File: src/rtl/lsq_simple.sv
// lsq_simple: in-order load/store queue issuing one dcache access at a time from the head.
module lsq_simple #(
    parameter int DEPTH    = 8,
    parameter int ROB_ID_W = 5
) (
    input  logic                clk,
    input  logic                rst_aL,
    output logic                dispatch_ready,
    input  logic                dispatch_valid,
    input  logic                dispatch_is_store,
    input  logic [1:0]          dispatch_width,
    input  logic                dispatch_unsigned,
    input  logic [ROB_ID_W-1:0] dispatch_rob_id,
    input  logic [11:0]         dispatch_imm,
    input  logic                dispatch_base_ready,
    input  logic [ROB_ID_W-1:0] dispatch_base_tag,
    input  logic [31:0]         dispatch_base_val,
    input  logic                dispatch_sdata_ready,
    input  logic [ROB_ID_W-1:0] dispatch_sdata_tag,
    input  logic [31:0]         dispatch_sdata_val,
    input  logic                alu_broadcast_valid,
    input  logic [ROB_ID_W-1:0] alu_broadcast_rob_id,
    input  logic [31:0]         alu_broadcast_reg_data,
    output logic                mem_req_valid,
    input  logic                mem_req_ready,
    output logic [31:0]         mem_req_addr,
    output logic                mem_req_is_store,
    output logic [1:0]          mem_req_width,
    output logic [31:0]         mem_req_wdata,
    input  logic                mem_resp_valid,
    input  logic [31:0]         mem_resp_data,
    output logic                ld_broadcast_valid,
    output logic [ROB_ID_W-1:0] ld_broadcast_rob_id,
    output logic [31:0]         ld_broadcast_data,
    output logic                st_done_valid,
    output logic [ROB_ID_W-1:0] st_done_rob_id
);
    localparam int PW = $clog2(DEPTH);
    localparam int CW = PW + 1;

    typedef enum logic [1:0] {IDLE, REQ, WAIT} state_t;

    state_t          state;
    logic [PW-1:0]   head, tail;
    logic [CW-1:0]   count;
    logic [DEPTH-1:0] e_valid;

    logic                e_store [DEPTH];
    logic [1:0]          e_width [DEPTH];
    logic                e_uns   [DEPTH];
    logic [ROB_ID_W-1:0] e_rob   [DEPTH];
    logic [11:0]         e_imm   [DEPTH];
    logic                e_b_rdy [DEPTH];
    logic [ROB_ID_W-1:0] e_b_tag [DEPTH];
    logic [31:0]         e_b_val [DEPTH];
    logic                e_s_rdy [DEPTH];
    logic [ROB_ID_W-1:0] e_s_tag [DEPTH];
    logic [31:0]         e_s_val [DEPTH];

    logic        push, pop, head_rdy, b_hit, s_hit;
    logic [31:0] addr, wdata, ld_ext;

    always_comb begin
        dispatch_ready = count < CW'(DEPTH);
        push     = dispatch_valid && dispatch_ready;
        pop      = (state == REQ && mem_req_ready && mem_req_is_store) || (state == WAIT && mem_resp_valid);
        head_rdy = count != '0 && e_valid[head] && e_b_rdy[head] && e_s_rdy[head];
        b_hit    = alu_broadcast_valid && dispatch_base_tag == alu_broadcast_rob_id;
        s_hit    = alu_broadcast_valid && dispatch_sdata_tag == alu_broadcast_rob_id;
        addr     = e_b_val[head] + {{20{e_imm[head][11]}}, e_imm[head]};
        wdata    = e_width[head] == 2'b00 ? {24'b0, e_s_val[head][7:0]} :
                   e_width[head] == 2'b01 ? {16'b0, e_s_val[head][15:0]} : e_s_val[head];
        ld_ext   = e_width[head] == 2'b00 ? {{24{~e_uns[head] & mem_resp_data[7]}}, mem_resp_data[7:0]} :
                   e_width[head] == 2'b01 ? {{16{~e_uns[head] & mem_resp_data[15]}}, mem_resp_data[15:0]} :
                   mem_resp_data;
    end

    // Payload is qualified by e_valid, so it needs no reset.
    always_ff @(posedge clk) begin
        for (int i = 0; i < DEPTH; i++) begin
            if (alu_broadcast_valid && !e_b_rdy[i] && e_b_tag[i] == alu_broadcast_rob_id) begin
                e_b_rdy[i] <= 1'b1;
                e_b_val[i] <= alu_broadcast_reg_data;
            end
            if (alu_broadcast_valid && !e_s_rdy[i] && e_s_tag[i] == alu_broadcast_rob_id) begin
                e_s_rdy[i] <= 1'b1;
                e_s_val[i] <= alu_broadcast_reg_data;
            end
        end
        if (push) begin
            e_store[tail] <= dispatch_is_store;
            e_width[tail] <= dispatch_width;
            e_uns[tail]   <= dispatch_unsigned;
            e_rob[tail]   <= dispatch_rob_id;
            e_imm[tail]   <= dispatch_imm;
            e_b_tag[tail] <= dispatch_base_tag;
            e_b_rdy[tail] <= dispatch_base_ready || b_hit;
            e_b_val[tail] <= dispatch_base_ready ? dispatch_base_val : alu_broadcast_reg_data;
            e_s_tag[tail] <= dispatch_sdata_tag;
            e_s_rdy[tail] <= !dispatch_is_store || dispatch_sdata_ready || s_hit;
            e_s_val[tail] <= dispatch_sdata_ready ? dispatch_sdata_val : alu_broadcast_reg_data;
        end
    end

    always_ff @(posedge clk or negedge rst_aL) begin
        if (!rst_aL) begin
            state               <= IDLE;
            head                <= '0;
            tail                <= '0;
            count               <= '0;
            e_valid             <= '0;
            mem_req_valid       <= 1'b0;
            mem_req_addr        <= '0;
            mem_req_is_store    <= 1'b0;
            mem_req_width       <= '0;
            mem_req_wdata       <= '0;
            ld_broadcast_valid  <= 1'b0;
            ld_broadcast_rob_id <= '0;
            ld_broadcast_data   <= '0;
            st_done_valid       <= 1'b0;
            st_done_rob_id      <= '0;
        end else begin
            ld_broadcast_valid <= 1'b0;
            st_done_valid      <= 1'b0;
            count              <= count + CW'(push) - CW'(pop);
            if (push) begin
                e_valid[tail] <= 1'b1;
                tail          <= tail + PW'(1);
            end
            if (pop) begin
                e_valid[head] <= 1'b0;
                head          <= head + PW'(1);
            end
            case (state)
                IDLE: if (head_rdy) begin
                    state            <= REQ;
                    mem_req_valid    <= 1'b1;
                    mem_req_addr     <= addr;
                    mem_req_is_store <= e_store[head];
                    mem_req_width    <= e_width[head];
                    mem_req_wdata    <= wdata;
                end
                REQ: if (mem_req_ready) begin
                    mem_req_valid  <= 1'b0;
                    state          <= mem_req_is_store ? IDLE : WAIT;
                    st_done_valid  <= mem_req_is_store;
                    st_done_rob_id <= e_rob[head];
                end
                WAIT: if (mem_resp_valid) begin
                    state               <= IDLE;
                    ld_broadcast_valid  <= 1'b1;
                    ld_broadcast_rob_id <= e_rob[head];
                    ld_broadcast_data   <= ld_ext;
                end
                default: state <= IDLE;
            endcase
        end
    end
endmodule

File: config.mk
export PLATFORM = asap7
export DESIGN_NAME = lsq_simple
export DESIGN_NICKNAME = d
export VERILOG_FILES = /design/src/rtl/lsq_simple.sv
export SDC_FILE = /design/constraint.sdc
export NUM_CORES = 2
export LEC_CHECK = 0
export BUFFER_PORTS_ARGS = -buffer_cell BUFx2_ASAP7_75t_R
export CELL_PAD_IN_SITES_DETAIL_PLACEMENT = 2
export CELL_PAD_IN_SITES_GLOBAL_PLACEMENT = 2
export CORE_ASPECT_RATIO = 1.25
export CORE_MARGIN = 3
export CORE_UTILIZATION = 42
export CORNER = TC
export CTS_BUF_LIST = BUFx4_ASAP7_75t_R
export CTS_CLUSTER_DIAMETER = 20
export DETAILED_ROUTE_END_ITERATION = 7
export HOLD_SLACK_MARGIN = 2.0
export PLACE_DENSITY = 0.79
export SYNTH_ARGS = -nofsm -noshare
export SYNTH_HDL_FRONTEND = slang
export SYNTH_SLANG_ARGS = --single-unit
export TNS_END_PERCENT = 20
File: constraint.sdc
# times in ps, capacitances in fF
create_clock -name clk -period 600 [get_ports clk]
set_input_delay 120 -clock clk [delete_from_list [all_inputs] [get_ports clk]]
set_output_delay 120 -clock clk [all_outputs]
set_load 5 [all_outputs]
* Word level (Yosys, flattened, before mapping)
Memory sizes are Yosys's and may differ from the RTL's. A register that Yosys moved wholly into a read port is not among the register bits. Index checks and enable logic that the tools add are counted. Widths: inputs -> output; s select.
Operators by class: magnitude comparators 5, bitwise logic cells 6, multiplexer cells 60, add/subtract/negate cells 5, reductions and logical operators 74, eq/ne operators 24
Operator list (count):
- $mux 32 | 6
- $eq 5x5->1 | 18
- $logic_and 1x1->1 | 43
- $mux 1 | 43
- $add 32x32->32 | 1
- $logic_not 1->1 | 18
- $mux 8 | 2
- $and 8x8->8 | 1
- $lt 3x4->1 const B | 2
- $mux 2 | 4
- $not 8->8 | 1
- $or 8x8->8 | 1
- $add 3x1->3 const B | 2
- $demux 1 s3 | 2
- $ge 3x1->1 const B | 2
- $ne 2x2->1 const B | 3
- $pmux 2 s3 | 1
- $reduce_and 2->1 | 3
- $reduce_and 3->1 | 2
- $add 4x1->4 | 1
- $eq 2x1->1 const B | 2
- $logic_not 2->1 | 2
- $logic_or 1x1->1 | 4
- $lt 4x4->1 const B | 1
- other kinds (8) | 9
Storage, ports and cells: memories kept 11, logic and storage cells 199, memory bits (writable) 776, input port bits 172, register bits 131, output and inout port bits 113
Memories:
- e_b_val | words 8, bits a word 32, rd ports 1, clocked after memory_dff 0, wr ports 9, RTL line 55 | logic [31:0] e_b_val [DEPTH];
- e_s_val | words 8, bits a word 32, rd ports 1, clocked after memory_dff 0, wr ports 9, RTL line 58 | logic [31:0] e_s_val [DEPTH];
- e_imm | words 8, bits a word 12, rd ports 1, clocked after memory_dff 0, wr ports 1, RTL line 52 | logic [11:0] e_imm [DEPTH];
- e_b_tag | words 8, bits a word 5, rd ports 8, clocked after memory_dff 0, wr ports 1, RTL line 54 | logic [ROB_ID_W-1:0] e_b_tag [DEPTH];
- e_rob | words 8, bits a word 5, rd ports 1, clocked after memory_dff 0, wr ports 1, RTL line 51 | logic [ROB_ID_W-1:0] e_rob [DEPTH];
- e_s_tag | words 8, bits a word 5, rd ports 8, clocked after memory_dff 0, wr ports 1, RTL line 57 | logic [ROB_ID_W-1:0] e_s_tag [DEPTH];
- 5 more memories

* Logic depth before layout (Yosys ltp)
word-level depth 8, gate-level depth with buffers 16, gate-level depth less buffers 14

* Least setup slack after synthesis
No wires, ideal clock.
path type register to register, from register head[1], to register mem_req_addr[26], slack 60.5 ps, cell stages (with the launch flop) 16, arrival 520.4 ps, clock period less this slack 539.5 ps, cells stage by stage DFFASRHQNx1 -> BUFx6f -> BUFx4f -> BUFx2 -> OA211x2 -> OR3x1 -> AND2x2 -> FAx1 -> INVx1 -> AO221x1 -> AO32x1 -> AO221x1 -> AO21x1 -> AO22x1 -> XOR2x2 -> AO21x1
Between the ends: cells in the longest elaborated chain, start to end 6, elaborated cells on any way between the ends 11, those cells by class add/sub: 1; mux: 2; reduce/logical: 4; memory: 4
Ends and longest elaborated chain:
- from (decl) | RTL line 44 | logic [PW-1:0] head, tail;
- from (signal assigned) | RTL line 132 | head <= head + PW'(1);
- parallel branches: the longest is 6 deep, another holds $mem_v2 8x32
- to (signal assigned) | RTL line 138 | mem_req_addr <= addr;
- to (decl) | RTL line 26 | output logic [31:0] mem_req_addr,
Several ways; the timed one is not identified. The select of a mux whose other input is x is not followed. A chain may end at the register's enable or synchronous reset.

* Final worst setup path
from register head[0], to register mem_req_addr[31]
The elaborated chain is that of the path after synthesis.

==> impl_metrics.csv <==
group,metric,value,unit
status,status,"finished clean",
die,dieArea,0.00228,mm^2
worst_setup_path,crit_top_cell,"AND2x2",
global_routing,grt_max_degree,100,
synth,synth_area_leaders,"DFFHQNx1 31%, OA21x2 8.3%, DFFASRHQNx1 6.9%",
detailed_routing,wl_m4,2700,um
flow_run,drv_cap,0,
worst_setup_path,worst_ep_required_time,712,ps
worst_hold_path,min_from,"dispatch_imm[2]",
power,clock_power_share,0.121,
clocking,numCtsBuffers,163,
global_routing,grt_pass1_wl,33300,um
clocking,tritoncts,"built",
placed_design,io_buffers,284,
worst_setup_path,r2r_slack,9,ps
synth,ys_ff_latch,908,
detailed_routing,ant_nets,0,
sta,slew_violations,0,
cells_and_area,nets,6138,
worst_setup_path,start_kind,"flop",
die,die_y,52.6,um
worst_setup_path,path_cells,"BUFx6f, INVx3, BUFx10, OA211x2, OR3x1, AND2x2, XOR2x2, AND2x2, AND4x1, AO221x1, AND3x1, OA21x2, OA31x2",
power,p_sw_frac,0.377,
cells_and_area,fillCellCount,10900,
synth,synth_xor_area_frac,0.0299,
die,ios,285,
sta,tightestPinTransition,285,ps
worst_hold_path,hold_end,"e_imm[1][2]$_DFFE_PP_",
clocking,htreeDepth,4,
synth,syn_area,730,um^2
placed_design,hpwl,15300,um
sta,whs,22.1,ps
detailed_routing,vias_per_cell,8.76,
synth,syn_area_per_cell,0.128,um^2
detailed_routing,drcViolationCount,0,
sta,min_period_over_period,0.985,
power,power,12.0,mW
die,coreArea,0.00172,mm^2
synth,synth_top_area_share,0.310,
detailed_routing,top_layer,"M7",
power,switchingPower,4.53,mW
sta,hold_viol,0,
worst_hold_path,min_path_cells,2,
detailed_routing,wl_per_cell,3.64,um
power,pwr-share-seq,0.326,
die,start_util,0.425,
worst_setup_path,cp_slowest_cell,"OA211x2",
worst_setup_path,r2r-end,"mem_req_addr[31]$_DFFE_PN0P_",
detailed_routing,firstDrtPassIters,5,
synth,synthesis.instances,5720,
sta,max_clock_freq,1690,MHz
worst_setup_path,slowest_delay,85,ps
synth,synthArstFlopShare,0.145,
clocking,path_clk_slew,18,ps
synth,yosysWarnings,1,
synth,yosysUniqueCellTypes,49,
detailed_routing,wl_m2,8890,um
cells_and_area,area_growth,6.73,%
worst_hold_path,min_path_type,"primary input to flop",
synth,post-synth-top-count-cell,"DFFHQNx1",
worst_setup_path,critical_path_arrival,703,ps
global_routing,grt_pass1_vias,52500,
power,internal_power,7.50,mW
synth,ys_top_cells_by_count,"776 x DFFHQNx1, 596 x OA21x2, 566 x AO21x1",
detailed_routing,dr.first_iter.drc_count,1575,
worst_setup_path,cp_max_fo,76,
synth,ys.flop_type,"DFFHQNx1",
worst_setup_path,r2r_cells,13,
detailed_routing,wl_m3,11500,um
sta,setup_viol,0,
synth,synth_comb_area_leader,"compound AO/OA/AOI/OAI gates",
die,chipWidth,43.3,um
clocking,cts.sinks,908,
worst_setup_path,crit_type,"flop to flop",
synth,synthAdderAreaFrac,0.00182,
sta,slew_headroom,0.110,
global_routing,track_usage,0.119,
sta,rsz0062_at_grt,"false",
placed_design,finalWeightedCongestion,0.588,
synth,yosys.area.top_type,"DFFHQNx1",
worst_setup_path,critPathCaptureType,"flop",
clocking,clkLatencyLatePin,136,ps
clocking,clk_path_buf_depth,3,
clocking,cts_root_buf,"BUFx4",
sta,fin_tns_setup,0,ps
detailed_routing,wl,23700,um
cells_and_area,drive_gt1_frac,0.395,
cells_and_area,antennaDiodeCount,0,
clocking,cts-resized-gates,0,
power,comb_power_share,0.554,
worst_setup_path,r2r-start,"head[0]$_DFFE_PN0P_",
synth,synth_compound_area_frac,0.319,
synth,synth-simple-area-share,0.184,
sta,skew,11.7,ps
sta,finalCriticalPeriod,591,ps
power,power_density,15400,mW/mm^2
die,rows,171,
synth,yosysSeqAreaShare,0.378,
power,peakVddDrop,5710,uV
power,p_leak,646,nW
global_routing,overflow,0,
detailed_routing,vias,57100,
## power groups by stage
stage | combinational [mW] | sequential, mW | clock (mW)
6_report | 6.66 | 3.92 | 1.45
5_1_grt | 6.92 | 3.96 | 1.53
4_1_cts | 6.62 | 3.92 | 1.46
3_5_place_dp | 6.59 | 3.99 | 0
3_3_place_gp | 6.52 | 3.97 | 0
2_1_floorplan | 5.63 | 3.89 | 0
## sequential cells by signal, indices dropped and copies added, names as in the netlist, 4 cells and up
register	count
e_s_tag	40
e_s_val	256
mem_req_wdata	32
e_b_val	256
ld_broadcast_data	32
count	4
e_uns	8
e_store	8
st_done_rob_id	5
mem_req_addr	32
e_b_tag	40
e_b_rdy	8
e_s_rdy	8
e_width	16
ld_broadcast_rob_id	5
e_valid	8
e_imm	96
e_rob	40
## routing by layer
metal | global-route usage | up-vias
M1 | - | 20100
M2 | 0.273 | 32800
M3 | 0.245 | 3700
M4 | 0.0339 | 494
M5 | 0.0233 | 5
M6 | 0 | 2
M7 | 0 | -
## critical path, delay by kind of cell (launching register included)
kind	cells	cell delay, ps
AO/OA/AOI/OAI	4	174
XOR/XNOR	1	43
buffers and inverters	3	69
flip-flops	1	61
AND/OR/NAND/NOR	5	167
## cells by family after synthesis
| logic type | Yosys count |
|---|---|
| other cells | 1 |
| buf+inv | 1064 |
| simple gates | 1514 |
| xor+xnor | 136 |
| flops | 908 |
| compound gates | 2088 |
| fa+ha+maj | 9 |
## metrics by stage
stage | worst slack [ps] | util | area [um^2] | instances
CTS | 2.72 | 0.451 | 776 | 6473
global route | 5.35 | 0.453 | 780 | 6516
global placement | 15.6 | 0.435 | 748 | 6173
floorplan | 60.5 | - | 736 | 5851
finish | 9.06 | 0.453 | 780 | 6516
detailed placement | 12.2 | 0.435 | 748 | 6173
## worst max path at each step
stage	startpoint	end	slack (ps)	cells past startpoint
finish	head[0]$_DFFE_PN0P_	mem_req_addr[31]$_DFFE_PN0P_	9	13
global route	head[0]$_DFFE_PN0P_	mem_req_addr[26]$_DFFE_PN0P_	5	15
CTS	head[0]$_DFFE_PN0P_	mem_req_addr[26]$_DFFE_PN0P_	3	14
detailed placement	head[0]$_DFFE_PN0P_	mem_req_addr[26]$_DFFE_PN0P_	12	14
global placement	head[0]$_DFFE_PN0P_	mem_req_addr[26]$_DFFE_PN0P_	16	14
floorplan	head[1]$_DFFE_PN0P_	mem_req_addr[26]$_DFFE_PN0P_	61	15
## layout by cell type, fill, tap and decap left out, types with 6 or more instances in the layout
master       instances
DFFHQNx1           776
OA21x2             596
AO21x1             566
INVx1              502
NOR2x1             471
NAND2x1            423
OA211x2            370
BUFx2              333
AND2x2             280
AO221x1            274
BUFx4              248
DFFASRHQNx1        132
TIEHIx1            132
OR2x2              106
BUFx3              105
OAI21x1             88
XOR2x2              82
OA22x2              75
OR3x1               73
AND3x1              70
BUFx6f              57
AND4x1              54
XNOR2x2             53
INVx2               31
AOI21x1             30
OR4x1               16
AO32x1              16
AOI22x1             16
BUFx10              12
AOI211x1            10
OA222x2              8
AO22x1               8
NOR3x1               8
AO211x2              7
MAJx2                7
INVx3                6
INVx4                6
## what timing repair did
item,in CTS,in global routing
hold buffers,11,39
endpoints found under the setup margin,0,3
setup buffers,0,4
endpoints found under the hold margin,27,93
## layout make-up
class,instances,area (um^2),share of cell area
well taps,428,12.5,0.0160
tie cells,132,5.77,0.00741
clock inverters,42,2.67,0.00342
flip-flops and latches,908,276,0.354
multi-input cells,3747,391,0.501
inverters,504,22.2,0.0284
clock buffers,247,25.2,0.0323
repair buffers,508,44.3,0.0569
(Power assumes the default switching activity.)
